<file path="config.mk">
export PLATFORM = asap7
export DESIGN_NAME = and_chunk_sequencer
export DESIGN_NICKNAME = d
export VERILOG_FILES = /design/src/rtl/and_chunk_sequencer.sv
export SDC_FILE = /design/constraint.sdc
export NUM_CORES = 1
export LEC_CHECK = 0
export ABC_AREA = 1
export BUFFER_PORTS_ARGS = -buffer_cell BUFx2_ASAP7_75t_R
export CELL_PAD_IN_SITES_DETAIL_PLACEMENT = 1
export CELL_PAD_IN_SITES_GLOBAL_PLACEMENT = 1
export CORE_MARGIN = 0.5
export CORE_UTILIZATION = 44
export CORNER = TC
export DETAILED_ROUTE_END_ITERATION = 8
export MAX_ROUTING_LAYER = M5
export PLACE_DENSITY = 0.87
export SYNTH_ARGS = -nofsm -noshare
export SYNTH_HDL_FRONTEND = slang
export SYNTH_SLANG_ARGS = --single-unit
export TNS_END_PERCENT = 50
</file>
<file path="constraint.sdc">
# times in ps, capacitances in fF
create_clock -name clk -period 249 [get_ports clk]
set_input_delay 49.8 -clock clk [delete_from_list [all_inputs] [get_ports clk]]
set_output_delay 49.8 -clock clk [all_outputs]
set_load 5 [all_outputs]
</file>
<file path="src/rtl/and_chunk_sequencer.sv">
// Multi-cycle AND reduction: one LENGTH-wide AND chain is reused over CHUNKS chunks of a captured word.
// Optional build macro AND_SEQ_EARLY_EXIT_EN: finish as soon as a chunk containing a 0 is seen.

module and_chunk_sequencer_chain #(
    parameter int LENGTH = 8
) (
    input  logic [LENGTH-1:0] i_bits,
    output logic              o_and
);
    logic [LENGTH:0] w_chain;

    assign w_chain[0] = 1'b1;

    generate
        for (genvar gi = 0; gi < LENGTH; gi++) begin : g_chain
            assign w_chain[gi+1] = w_chain[gi] & i_bits[gi];
        end
    endgenerate

    assign o_and = w_chain[LENGTH];
endmodule

module and_chunk_sequencer #(
    parameter int LENGTH = 8,
    parameter int CHUNKS = 4
) (
    input  logic                         clk,
    input  logic                         rst,
    input  logic                         start,
    input  logic [LENGTH*CHUNKS-1:0]     data_in,
    output logic                         busy,
    output logic                         done,
    output logic                         result,
    output logic [$clog2(CHUNKS+1)-1:0]  fail_idx
);
    localparam int W  = LENGTH * CHUNKS;
    localparam int CW = $clog2(CHUNKS);
    localparam int FW = $clog2(CHUNKS + 1);
    localparam logic [FW-1:0] FIDX_NONE = FW'(CHUNKS);
    localparam logic [CW-1:0] CNT_LAST  = CW'(CHUNKS - 1);

    typedef enum logic [1:0] {
        S_IDLE = 2'd0,
        S_RUN  = 2'd1,
        S_DONE = 2'd2
    } state_t;

    state_t          r_state;
    state_t          w_state_next;
    logic [W-1:0]    r_sreg;
    logic            r_acc;
    logic [CW-1:0]   r_cnt;
    logic [FW-1:0]   r_fidx;
    logic            r_result;
    logic [FW-1:0]   r_fail_idx;

    logic            w_chunk_and;
    logic            w_acc_new;
    logic [FW-1:0]   w_fidx_new;
    logic            w_last;
    logic            w_exit;

    and_chunk_sequencer_chain #(
        .LENGTH (LENGTH)
    ) u_chain (
        .i_bits (r_sreg[LENGTH-1:0]),
        .o_and  (w_chunk_and)
    );

    assign w_acc_new  = r_acc & w_chunk_and;
    // Only the first failing chunk is recorded; later failures leave fidx alone.
    assign w_fidx_new = (!w_chunk_and && (r_fidx == FIDX_NONE)) ? FW'(r_cnt) : r_fidx;
    assign w_last     = (r_cnt == CNT_LAST);

`ifdef AND_SEQ_EARLY_EXIT_EN
    assign w_exit = w_last || !w_chunk_and;
`else
    assign w_exit = w_last;
`endif

    always_comb begin
        w_state_next = r_state;
        case (r_state)
            S_IDLE:  if (start) w_state_next = S_RUN;
            S_RUN:   if (w_exit) w_state_next = S_DONE;
            S_DONE:  w_state_next = S_IDLE;
            default: w_state_next = S_IDLE;
        endcase
    end

    always_ff @(posedge clk) begin
        if (rst) begin
            r_state <= S_IDLE;
        end else begin
            r_state <= w_state_next;
        end
    end

    always_ff @(posedge clk) begin
        if (rst) begin
            r_sreg     <= '0;
            r_acc      <= 1'b1;
            r_cnt      <= '0;
            r_fidx     <= '0;
            r_result   <= 1'b0;
            r_fail_idx <= '0;
        end else begin
            case (r_state)
                S_IDLE: begin
                    if (start) begin
                        r_sreg <= data_in;
                        r_acc  <= 1'b1;
                        r_cnt  <= '0;
                        r_fidx <= FIDX_NONE;
                    end
                end
                S_RUN: begin
                    r_acc  <= w_acc_new;
                    r_fidx <= w_fidx_new;
                    r_sreg <= r_sreg >> LENGTH;
                    // Counter holds on the terminal chunk so it never wraps.
                    if (w_exit) begin
                        r_result   <= w_acc_new;
                        r_fail_idx <= w_fidx_new;
                    end else begin
                        r_cnt <= r_cnt + CW'(1);
                    end
                end
                default: ;
            endcase
        end
    end

    assign busy     = (r_state != S_IDLE);
    assign done     = (r_state == S_DONE);
    assign result   = r_result;
    assign fail_idx = r_fail_idx;
endmodule

</file>
==> results of run 1 <==
## cell type report
class,instances,area [um2],area share
well taps,62,1.808,0.05016
flip-flops and latches,44,12.83,0.3560
repair buffers,50,3.966,0.1100
multi-input cells,151,15.50,0.4300
inverters,25,1.298,0.03600
clock buffers,7,0.6415,0.01780
## power by group through the flow
stage | clock network (W) | logic, W | registers (W)
final | 0.000104 | 0.0000818 | 0.000232
after global routing | 0.000110 | 0.0000863 | 0.000233
after CTS | 0.000106 | 0.0000827 | 0.000232
after detailed placement | 0 | 0.0000813 | 0.000242
after global placement | 0 | 0.0000802 | 0.000241
after floorplan | 0 | 0.0000686 | 0.000241
## cell usage in the layout, fill, tap and decap left out
| cell | n |
|---|---|
| BUFx2 | 46 |
| DFFHQNx1 | 44 |
| AOI21x1 | 34 |
| AO21x1 | 23 |
| OA21x2 | 21 |
| INVx1 | 20 |
| NOR2x1 | 18 |
| AND2x2 | 12 |
| NAND2x1 | 12 |
| AO22x1 | 8 |
| BUFx3 | 7 |
| AOI22x1 | 5 |
| OR2x2 | 5 |
| OAI21x1 | 5 |
| AND3x1 | 4 |
| BUFx6f | 3 |
| INVx2 | 2 |
| NAND2x2 | 1 |
| INVx4 | 1 |
| NOR2x2 | 1 |
| INVx3 | 1 |
| AND3x2 | 1 |
| NAND3x1 | 1 |
| INVx8 | 1 |
| BUFx10 | 1 |
## cells by family (layout without fill, tap and decap cells)
| logic type | after synthesis | in the layout |
|---|---|---|
| AOI/OAI and AO/OA | 96 | 96 |
| buffers and inverters | 40 | 82 |
| DFF | 44 | 44 |
| and+or+nand+nor | 55 | 55 |
## worst max-delay path: stages, from the launching register on
cell,delay (ps)
DFFHQNx1,65
BUFx3,28
NOR2x1,12
BUFx2,29
## synthesized netlist by cell type, drive strengths merged
library cell  number  area (um2)
NAND2             13       1.196
AOI21             34       3.966
NOR2              19       1.720
AND2              12       1.050
NAND3              1      0.1604
AO22               8       1.050
AND3               5      0.4374
AO21              23       2.012
DFFHQN            44       12.83
BUF               15       1.560
AOI22              5      0.7290
INV               25       1.298
OA21              21       2.143
OAI21              5      0.5832
OR2                5      0.4374
## metal layers
metal / up-vias / GRT usage / wire length [um]
M1: 862 / - / -
M2: 1021 / 0.1776 / 223
M3: 68 / 0.1684 / 264
M4: 22 / 0.01915 / 27
M5: 0 / 0.03304 / 20
M6: 0 / - / 0
M7: - / - / 0
## per-stage QoR
stage | instance area (um2) | utilization
2_1_floorplan | 31.17 | -
3_3_place_gp | 35.12 | 0.5014
3_5_place_dp | 35.12 | 0.5014
4_1_cts | 36.03 | 0.5143
5_1_grt | 36.04 | 0.5145
6_report | 36.04 | 0.5145
## flip-flops by register name (all words and copies together) (netlist names)
register / cells
fail_idx: 3
r_acc: 1
r_cnt: 2
r_fidx: 3
r_sreg: 32
r_state: 2
result: 1
## timing repair
item / in CTS / in global routing
resized for setup: 0 / 1
setup buffers: 3 / 0
hold endpoints to repair: 0 / 0
endpoints found under the setup margin: 1 / 2
## worst paths after layout
check / startpoint / end / slack (ps) / cells past startpoint
setup / recovery: r_state[1] / done / 9 / 3
hold / removal: data_in[20] / r_sreg[20] / 12 / 3
setup reg to reg: r_state[1] / r_sreg[26] / 10 / 6
hold reg to reg: r_sreg[28] / r_sreg[20] / 65 / 3
==> run summary, run 1 <==
final-report max-slew violation count - 0
WP data required - 199 ps
row count - 31
largest family of logic cells by synthesized area - compound AO/OA/AOI/OAI gates
WL/cell - 1.578 um
Worst Hold Class - input pin to flop
total negative slack - 0 ps
Hold Fails Final Rpt - 0
core box area - 70.06 um2
final WL - 535 um
Die H - 9.416 um
XOR/XNOR Fraction of Synth Area - 0
status - complete, no violations
Synth Cell Area - 31.17 um2
Yosys cell types - 25
Tcrit/Tclk final - 0.9621
TritonCTS Buffers - 5
yosys warns - 1
Synth Instances - 235
Setup Crit Path Kind - flop to primary output
Worst-Skew Late Latency - 55 ps
Worst Path Max Fanout - 4
IO Pins - 41
fin crit period - 239.6 ps
Max-Cap Viols - 0
Clock power frac - 0.249
final hold slack - 11.81 ps
final number of setup-violating endpoints - 0
Crit. End Element - primary output
CP Data Arrival Time - 190 ps
Final Skew - 4.934 ps
Tightest Pin Transition - 90.02 ps
DRC Markers - 0
Total Nets Final - 312
die area - 88.66 um2
post-synthesis compound-gate area fraction - 0.3363
Leak Pwr - 29.69 nW
die width - 9.416 um
Syn-to-layout area delta - 15.62%
simple-gate share of the synthesized area - 0.1604
Avg Vias per Cell - 5.820
fmax - 4174 MHz
Sw Share - 0.2747
CTS tree - built
P per Cell Area - 11,590 nW/um2
starting density of the core - 0.4450
CTS Buffer Depth - 2
RePlAce Congestion - 0.5100
global-route wire length before repair - 910 um
vias in the first global route - 2,089
Clock transition at path regs - 37 ps
final worst slack - 9.442 ps
share of layout cells above drive strength 1 - 0.3718
clk sinks - 44
Peak VDD IR - 2.732 mV
Root Buffer - BUFx2
CP Launch Type - flop
H-tree depth - 2
sequential share of power - 0.555
unrepaired setup endpoints after global routing - no
Seq cells post-synth - 44
antenna fix cells - 0
First-pass DRT Iterations - 2
HPWL Detailed - 402.9 um
Inst Count DP - 329
DP Worst Slack - 12.65 ps
Syn Area/Cell - 0.1326 um2
Slew headroom - 0.7187
Comb power frac - 0.196
Total Power - 0.0004178 W
number of fill cells - 492
Non-Filler Instances - 339
sequential cell area fraction in the yosys report - 0.4116
Post-Syn Nets - 270
gr usage total - 0.1066
Internal - 0.0003030 W
total congestion overflow - 0
adder-cell share of the synthesized area - 0
Psw - 0.0001148 W
antenna-violating nets left - 0
Initial DRC Count - 16
hold_buf cts - 0
vias - 1,973
largest net degree at the start of global routing - 37
port buffer count - 40
No activity file was read; power rests on OpenSTA's default activity.
==> run 2: changes to the inputs <==
--- a/config.mk
+++ b/config.mk
@@ -10,11 +10,11 @@
 export CELL_PAD_IN_SITES_DETAIL_PLACEMENT = 1
 export CELL_PAD_IN_SITES_GLOBAL_PLACEMENT = 1
 export CORE_MARGIN = 0.5
-export CORE_UTILIZATION = 44
+export CORE_UTILIZATION = 48
 export CORNER = TC
 export DETAILED_ROUTE_END_ITERATION = 8
 export MAX_ROUTING_LAYER = M5
-export PLACE_DENSITY = 0.87
+export PLACE_DENSITY = 0.93
 export SYNTH_ARGS = -nofsm -noshare
 export SYNTH_HDL_FRONTEND = slang
 export SYNTH_SLANG_ARGS = --single-unit
==> constraint.sdc (replaced) <==
# times in ps, capacitances in fF
create_clock -name clk -period 305 [get_ports clk]
set_input_delay 61 -clock clk [delete_from_list [all_inputs] [get_ports clk]]
set_output_delay 61 -clock clk [all_outputs]
set_load 5 [all_outputs]
==> run 2 against run 1 <==
Flip-flop and latch count did not move. Worst setup slack better by 18 ps. Worst hold slack better by 12 ps. Register-to-register slack better by 40 ps. Global-route usage is 1.1 points higher. Clock power fell by 19%. Final area decreased by 1.7%. Non-clock buffer count is 6 lower. Clock skew increased by 0.90 ps. Total power down 19%. Via count grew 4.6%. Sequential share of layout area is 0.63 points higher. Critical path type unchanged. Largest power group unchanged. Highest routed layer unchanged.
==> run summary, run 2 (synthesis gave the netlist of run 1 again) <==
status - complete, no violations
antenna fix cells - 0 (unchanged)
WP data required - 244 ps (+45 ps)
share of layout cells above drive strength 1 - 0.3566 (-0.01522)
First-pass DRT Iterations - 4 (+2)
total negative slack - 0 ps (unchanged)
routed wl M4 - 32 um (+19%)
vias - 2,063 (+4.6%)
hold_buf cts - 0 (unchanged)
Root Buffer - BUFx2
multi-input logic area - 15.48 um2 (about the same)
clk sinks - 44 (unchanged)
port buffer count - 40 (unchanged)
final WL - 541 um (+1.1%)
antenna-violating nets left - 0 (unchanged)
Initial DRC Count - 24 (+8)
Total Power - 0.0003399 W (-19%)
global-route wire length before repair - 908 um (-0.22%)
Syn-to-layout area delta - 13.61%
final-report max-slew violation count - 0 (unchanged)
die width - 9.058 um (-3.8%)
total congestion overflow - 0 (unchanged)
Slew headroom - 0.6241 (-0.09463)
row count - 29 (-6.5%)
Biggest register - r_sreg
Avg Vias per Cell - 6.252 (+7.4%)
Die H - 9.058 um (-3.8%)
RePlAce Congestion - 0.5279 (+3.5%)
IO Pins - 41 (unchanged)
vias in the first global route - 2,054 (-1.7%)
Inst Count DP - 322 (-2.1%)
HPWL Detailed - 413.9 um (+2.7%)
Hold Fails Final Rpt - 0 (unchanged)
Largest register FFs - 32 (unchanged)
TritonCTS Buffers - 5 (unchanged)
final number of setup-violating endpoints - 0 (unchanged)
final instance area - 35.41 um2 (-1.7%)
fmax - 3608 MHz
post-CTS setup buffers - 0 (-3)
Tcrit/Tclk final - 0.9088
Final Skew - 5.832 ps (+0.8974 ps)
DRC Markers - 0 (unchanged)
number of fill cells - 453 (-7.9%)
P per Cell Area - 9596 nW/um2 (-17%)
critical-path cell list - INVx1, NOR2x1, BUFx2
Max-Cap Viols - 0 (unchanged)
gr usage total - 0.1180 (+0.01140)
Crit. End Element - primary output
WL M2 - 212 um (-4.9%)
Post-DP Area - 34.74 um2 (-1.1%)
CP Data Arrival Time - 216 ps (+26 ps)
CP Launch Type - flop
Setup Crit Path Kind - flop to primary output
CTS Buffer Depth - 2 (unchanged)
commonest non-fill, non-tap cell in the layout - BUFx2
final worst slack - 27.82 ps (+18.38 ps)
fin crit period - 277.2 ps
Top delay family on crit path - flip-flops
Clock transition at path regs - 41 ps (+4 ps)
Total Nets Final - 306 (-1.9%)
Highest Signal Layer - M5
Leak Pwr - 28.66 nW (-3.5%)
largest net degree at the start of global routing - 37 (unchanged)
most frequent cells in the layout - BUFx2 (45), DFFHQNx1 (44), AOI21x1 (34)
DP Worst Slack - 49.45 ps (+36.80 ps)
starting density of the core - 0.4981 (+0.05319)
Worst Hold Class - input pin to flop
unrepaired setup endpoints after global routing - no
Tightest Pin Transition - 120.3 ps (+30.28 ps)
CTS tree - built
Worst-Skew Late Latency - 55 ps (about the same)
Storage cell area - 12.83 um2 (unchanged)
CP max-delay cell - DFFHQNx1
Worst Path Max Fanout - 4 (unchanged)
die area - 82.05 um2 (-7.5%)
critical path's largest stage delay - 81 ps (+17 ps)
WL/cell - 1.639 um (+3.9%)
core box area - 62.58 um2 (-11%)
H-tree depth - 2 (unchanged)
M3 WL - 282 um (+6.8%)
Non-Filler Instances - 330 (-2.7%)
WP buf/inv - 2 (unchanged)
Peak VDD IR - 2.391 mV (-12%)
cts repair resizes - 0 (unchanged)
## run 2: worst register-to-register path: cells and delay by family (launching register included)
family	cells	stage delay (ps)
simple gates	3	91
buf+inv	1	33
flops	1	73
compound gates	1	47
## run 2: where the power goes
part	internal [W]	switching, W	leakage (nW)
registers	0.000182	0.00000744	9.88
logic	0.0000302	0.0000354	18.1
clock network	0.0000300	0.0000544	0.691
## run 2: path summary, 6_finish.rpt
path                from         end  slack (ps)  cells after the start
max           r_state[0]        done          28                      3
min reg2reg   r_sreg[29]  r_sreg[21]          65                      3
max reg2reg   r_state[1]  r_sreg[27]          50                      5
min          data_in[19]  r_sreg[19]          23                      3
## run 2: per-stage QoR
step,hold slack (ps),utilization
2_1_floorplan,65.49,-
3_3_place_gp,66.97,0.5552
3_5_place_dp,68.43,0.5552
4_1_cts,21.55,0.5659
5_1_grt,18.96,0.5659
6_report,23.45,0.5659
## run 2: final cells by class
cell class                 instances  share of cell area
clock buffer                       7             0.01688
clock inverter                     1            0.002058
inverter                          25             0.03664
multi-input combinational        151              0.4372
sequential                        44              0.3623
tap                               58             0.04776
timing repair buffer              44             0.09716
## run 2: layer usage
| layer | GRT usage | vias up |
|---|---|---|
| M1 | - | 851 |
| M2 | 0.1989 | 1108 |
| M3 | 0.1921 | 83 |
| M4 | 0.02645 | 21 |
| M5 | 0.02161 | 0 |
| M6 | - | 0 |
| M7 | - | - |
==> run 3: changes to the inputs <==
--- a/config.mk
+++ b/config.mk
@@ -13,6 +13,7 @@
 export CORE_UTILIZATION = 48
 export CORNER = TC
 export DETAILED_ROUTE_END_ITERATION = 8
+export HOLD_SLACK_MARGIN = 8.0
 export MAX_ROUTING_LAYER = M5
 export PLACE_DENSITY = 0.93
 export SYNTH_ARGS = -nofsm -noshare
==> constraint.sdc (replaced) <==
# times in ps, capacitances in fF
create_clock -name clk -period 305 [get_ports clk]
set_input_delay 15.25 -clock clk [delete_from_list [all_inputs] [get_ports clk]]
set_output_delay 15.25 -clock clk [all_outputs]
set_load 5 [all_outputs]
==> run 3 against run 2 <==
Maximum frequency fell by 0.59%. Total power rose by 3.8%. Die area did not move. Combinational power rose by 16%. Final area rose by 8.0%. Routed wire length rose by 27%. Sequential power barely moved. First-iteration DRC count rose by 29%. Global-route usage rose by 2.8 points. Clock power rose by 2.7%.
==> run summary, run 3 (synthesis gave the netlist of run 1 again) <==
First-pass DRT Iterations - 2 (-2)
IO Pins - 41 (unchanged)
total negative slack - 0 ps (unchanged)
Max-Cap Viols - 0 (unchanged)
Storage cell area - 12.83 um2 (unchanged)
WP data required - 353 ps (+109 ps)
CP Launch Type - flop
final worst slack - 26.17 ps (-1.654 ps)
Inst Count DP - 321 (-0.31%)
Sw Share - 0.2828 (-0.003102)
R2R Path Start - r_state[1]
DRC Markers - 0 (unchanged)
die area - 82.05 um2 (unchanged)
Avg Vias per Cell - 6.241 (-0.18%)
Slew headroom - 0.5756 (-0.04841)
total congestion overflow - 0 (unchanged)
Clock transition at path regs - 39 ps (about the same)
Leak Pwr - 31.16 nW (+8.8%)
Setup Crit Path Kind - flop to flop
most used routing layer - M3
Hold Fails Final Rpt - 0 (unchanged)
RePlAce Congestion - 0.5321 (+0.80%)
Worst-Skew Late Latency - 54 ps (about the same)
grt M3 use - 0.2479 (+0.05580)
row count - 29 (unchanged)
Worst Hold Class - input pin to flop
FF-to-FF path depth - 6 (+1)
GR M2 Demand/Resource - 0.2270 (+0.02816)
Comb power frac - 0.215 (+0.022)
gr usage total - 0.1460 (+0.02804)
Syn-to-layout area delta - 22.68%
HP Start - data_in[2]
CTS Buffer Depth - 2 (unchanged)
Crit. End Element - flop
Tightest Pin Transition - 135.8 ps (+15.49 ps)
R2R setup slack - 26 ps (-24 ps)
final number of setup-violating endpoints - 0 (unchanged)
critical-path cell list - INVx4, AO21x1, INVx3, OR2x2, AOI21x1, BUFx2
HPWL Detailed - 417.2 um (+0.80%)
global-route wire length before repair - 1.101 mm (+21%)
Root Buffer - BUFx2
TritonCTS Buffers - 5 (unchanged)
starting density of the core - 0.4981 (unchanged)
Total Nets Final - 347 (+13%)
grt M4 use - 0.03060 (+0.004149)
vias in the first global route - 2,289 (+11%)
port buffer count - 40 (unchanged)
Psw - 0.00009972 W (+2.6%)
vias - 2,309 (+12%)
core box area - 62.58 um2 (unchanged)
Final Skew - 5.245 ps (-0.5867 ps)
H-tree depth - 2 (unchanged)
Initial DRC Count - 31 (+29%)
antenna fix cells - 0 (unchanged)
Peak VDD IR - 2.512 mV (+5.0%)
share of layout cells above drive strength 1 - 0.4391 (+0.08248)
multi-input logic area - 15.48 um2 (unchanged)
Die H - 9.058 um (unchanged)
antenna-violating nets left - 0 (unchanged)
commonest non-fill, non-tap cell in the layout - BUFx2
Tcrit/Tclk final - 0.9142 (+0.005423)
critical path's largest stage delay - 89 ps (+7 ps)
Critical Path Sink - r_sreg[23]
fmax - 3586 MHz (-0.59%)
CP max-delay cell - DFFHQNx1
status - complete, no violations
post-CTS setup buffers - 0 (unchanged)
final WL - 687 um (+27%)
final-report max-slew violation count - 0 (unchanged)
DP Worst Slack - 43.56 ps (-5.894 ps)
number of fill cells - 484 (+6.8%)
unrepaired setup endpoints after global routing - no
Worst Path Max Fanout - 15 (+11)
Biggest register - r_sreg
most frequent cells in the layout - BUFx2 (88), DFFHQNx1 (44), AOI21x1 (34)
Clock power frac - 0.246 (-0.002)
Largest register FFs - 32 (unchanged)
die width - 9.058 um (unchanged)
WL/cell - 1.857 um (+13%)
largest net degree at the start of global routing - 37 (unchanged)
CP Data Arrival Time - 327 ps (+111 ps)
fin crit period - 278.8 ps (+1.654 ps)
clk sinks - 44 (unchanged)
P per Cell Area - 9220 nW/um2 (-3.9%)
Internal - 0.0002529 W (+4.2%)
CTS tree - built
Worst Setup SP - r_state[1]
Non-Filler Instances - 370 (+12%)
Reg-to-Reg End - r_sreg[23]
sequential share of power - 0.539 (-0.020)
==> run 3: critical path: cells and delay by family (launching register included) <==
kind / cells / cell delay (ps)
compound gates: 2 / 60
flops: 1 / 89
simple gates: 1 / 36
buf+inv: 3 / 84
==> run 3: metrics by stage <==
stage	total power [W]	area [um2]	hold slack, ps	utilization
floorplan	0.0002526	31.17	21.91	-
global placement	0.0002614	34.54	42.30	0.5520
detailed placement	0.0002628	34.54	42.98	0.5520
CTS	0.0003502	38.02	9.126	0.6076
global route	0.0003616	38.24	8.085	0.6111
finish	0.0003526	38.24	12.08	0.6111
==> run 3: cell type report <==
type                    instances  area share
repair buffers                 85      0.1647
multi-input cells             151      0.4049
flip-flops and latches         44      0.3355
clock buffers                   7     0.01677
inverters                      25     0.03393
well taps                      58     0.04422
==> run 3: timing repair <==
item                                   in CTS  in global routing
endpoints found under the hold margin      33                  3
hold buffers                               39                  3
gates resized for setup                     0                  0
==> run 3: how the worst min path moves through the flow <==
stage | cells past startpoint | slack [ps] | end
4_1_cts | 4 | 9 | r_sreg[30]
5_1_grt | 5 | 8 | r_sreg[5]
3_3_place_gp | 3 | 42 | r_sreg[23]
6_report | 5 | 12 | r_sreg[2]
3_5_place_dp | 3 | 43 | r_sreg[20]
2_1_floorplan | 2 | 22 | r_sreg[19]
==> run 3: power by group through the flow <==
stage | registers (W) | clock network, W | logic (W)
after detailed placement | 0.000198 | 0 | 0.0000653
after floorplan | 0.000197 | 0 | 0.0000560
after global placement | 0.000197 | 0 | 0.0000641
after global routing | 0.000191 | 0.0000919 | 0.0000791
final | 0.000190 | 0.0000867 | 0.0000758
after CTS | 0.000190 | 0.0000862 | 0.0000739
==> run 3: layer usage <==
layer  routed length [um]  vias to the layer above  part of all wire
M1                      -                      932                 -
M2                    246                     1241              0.36
M3                    372                      106              0.54
M4                     42                       30             0.061
M5                     26                        0             0.038
M6                      0                        0                 0
M7                      0                        -                 0
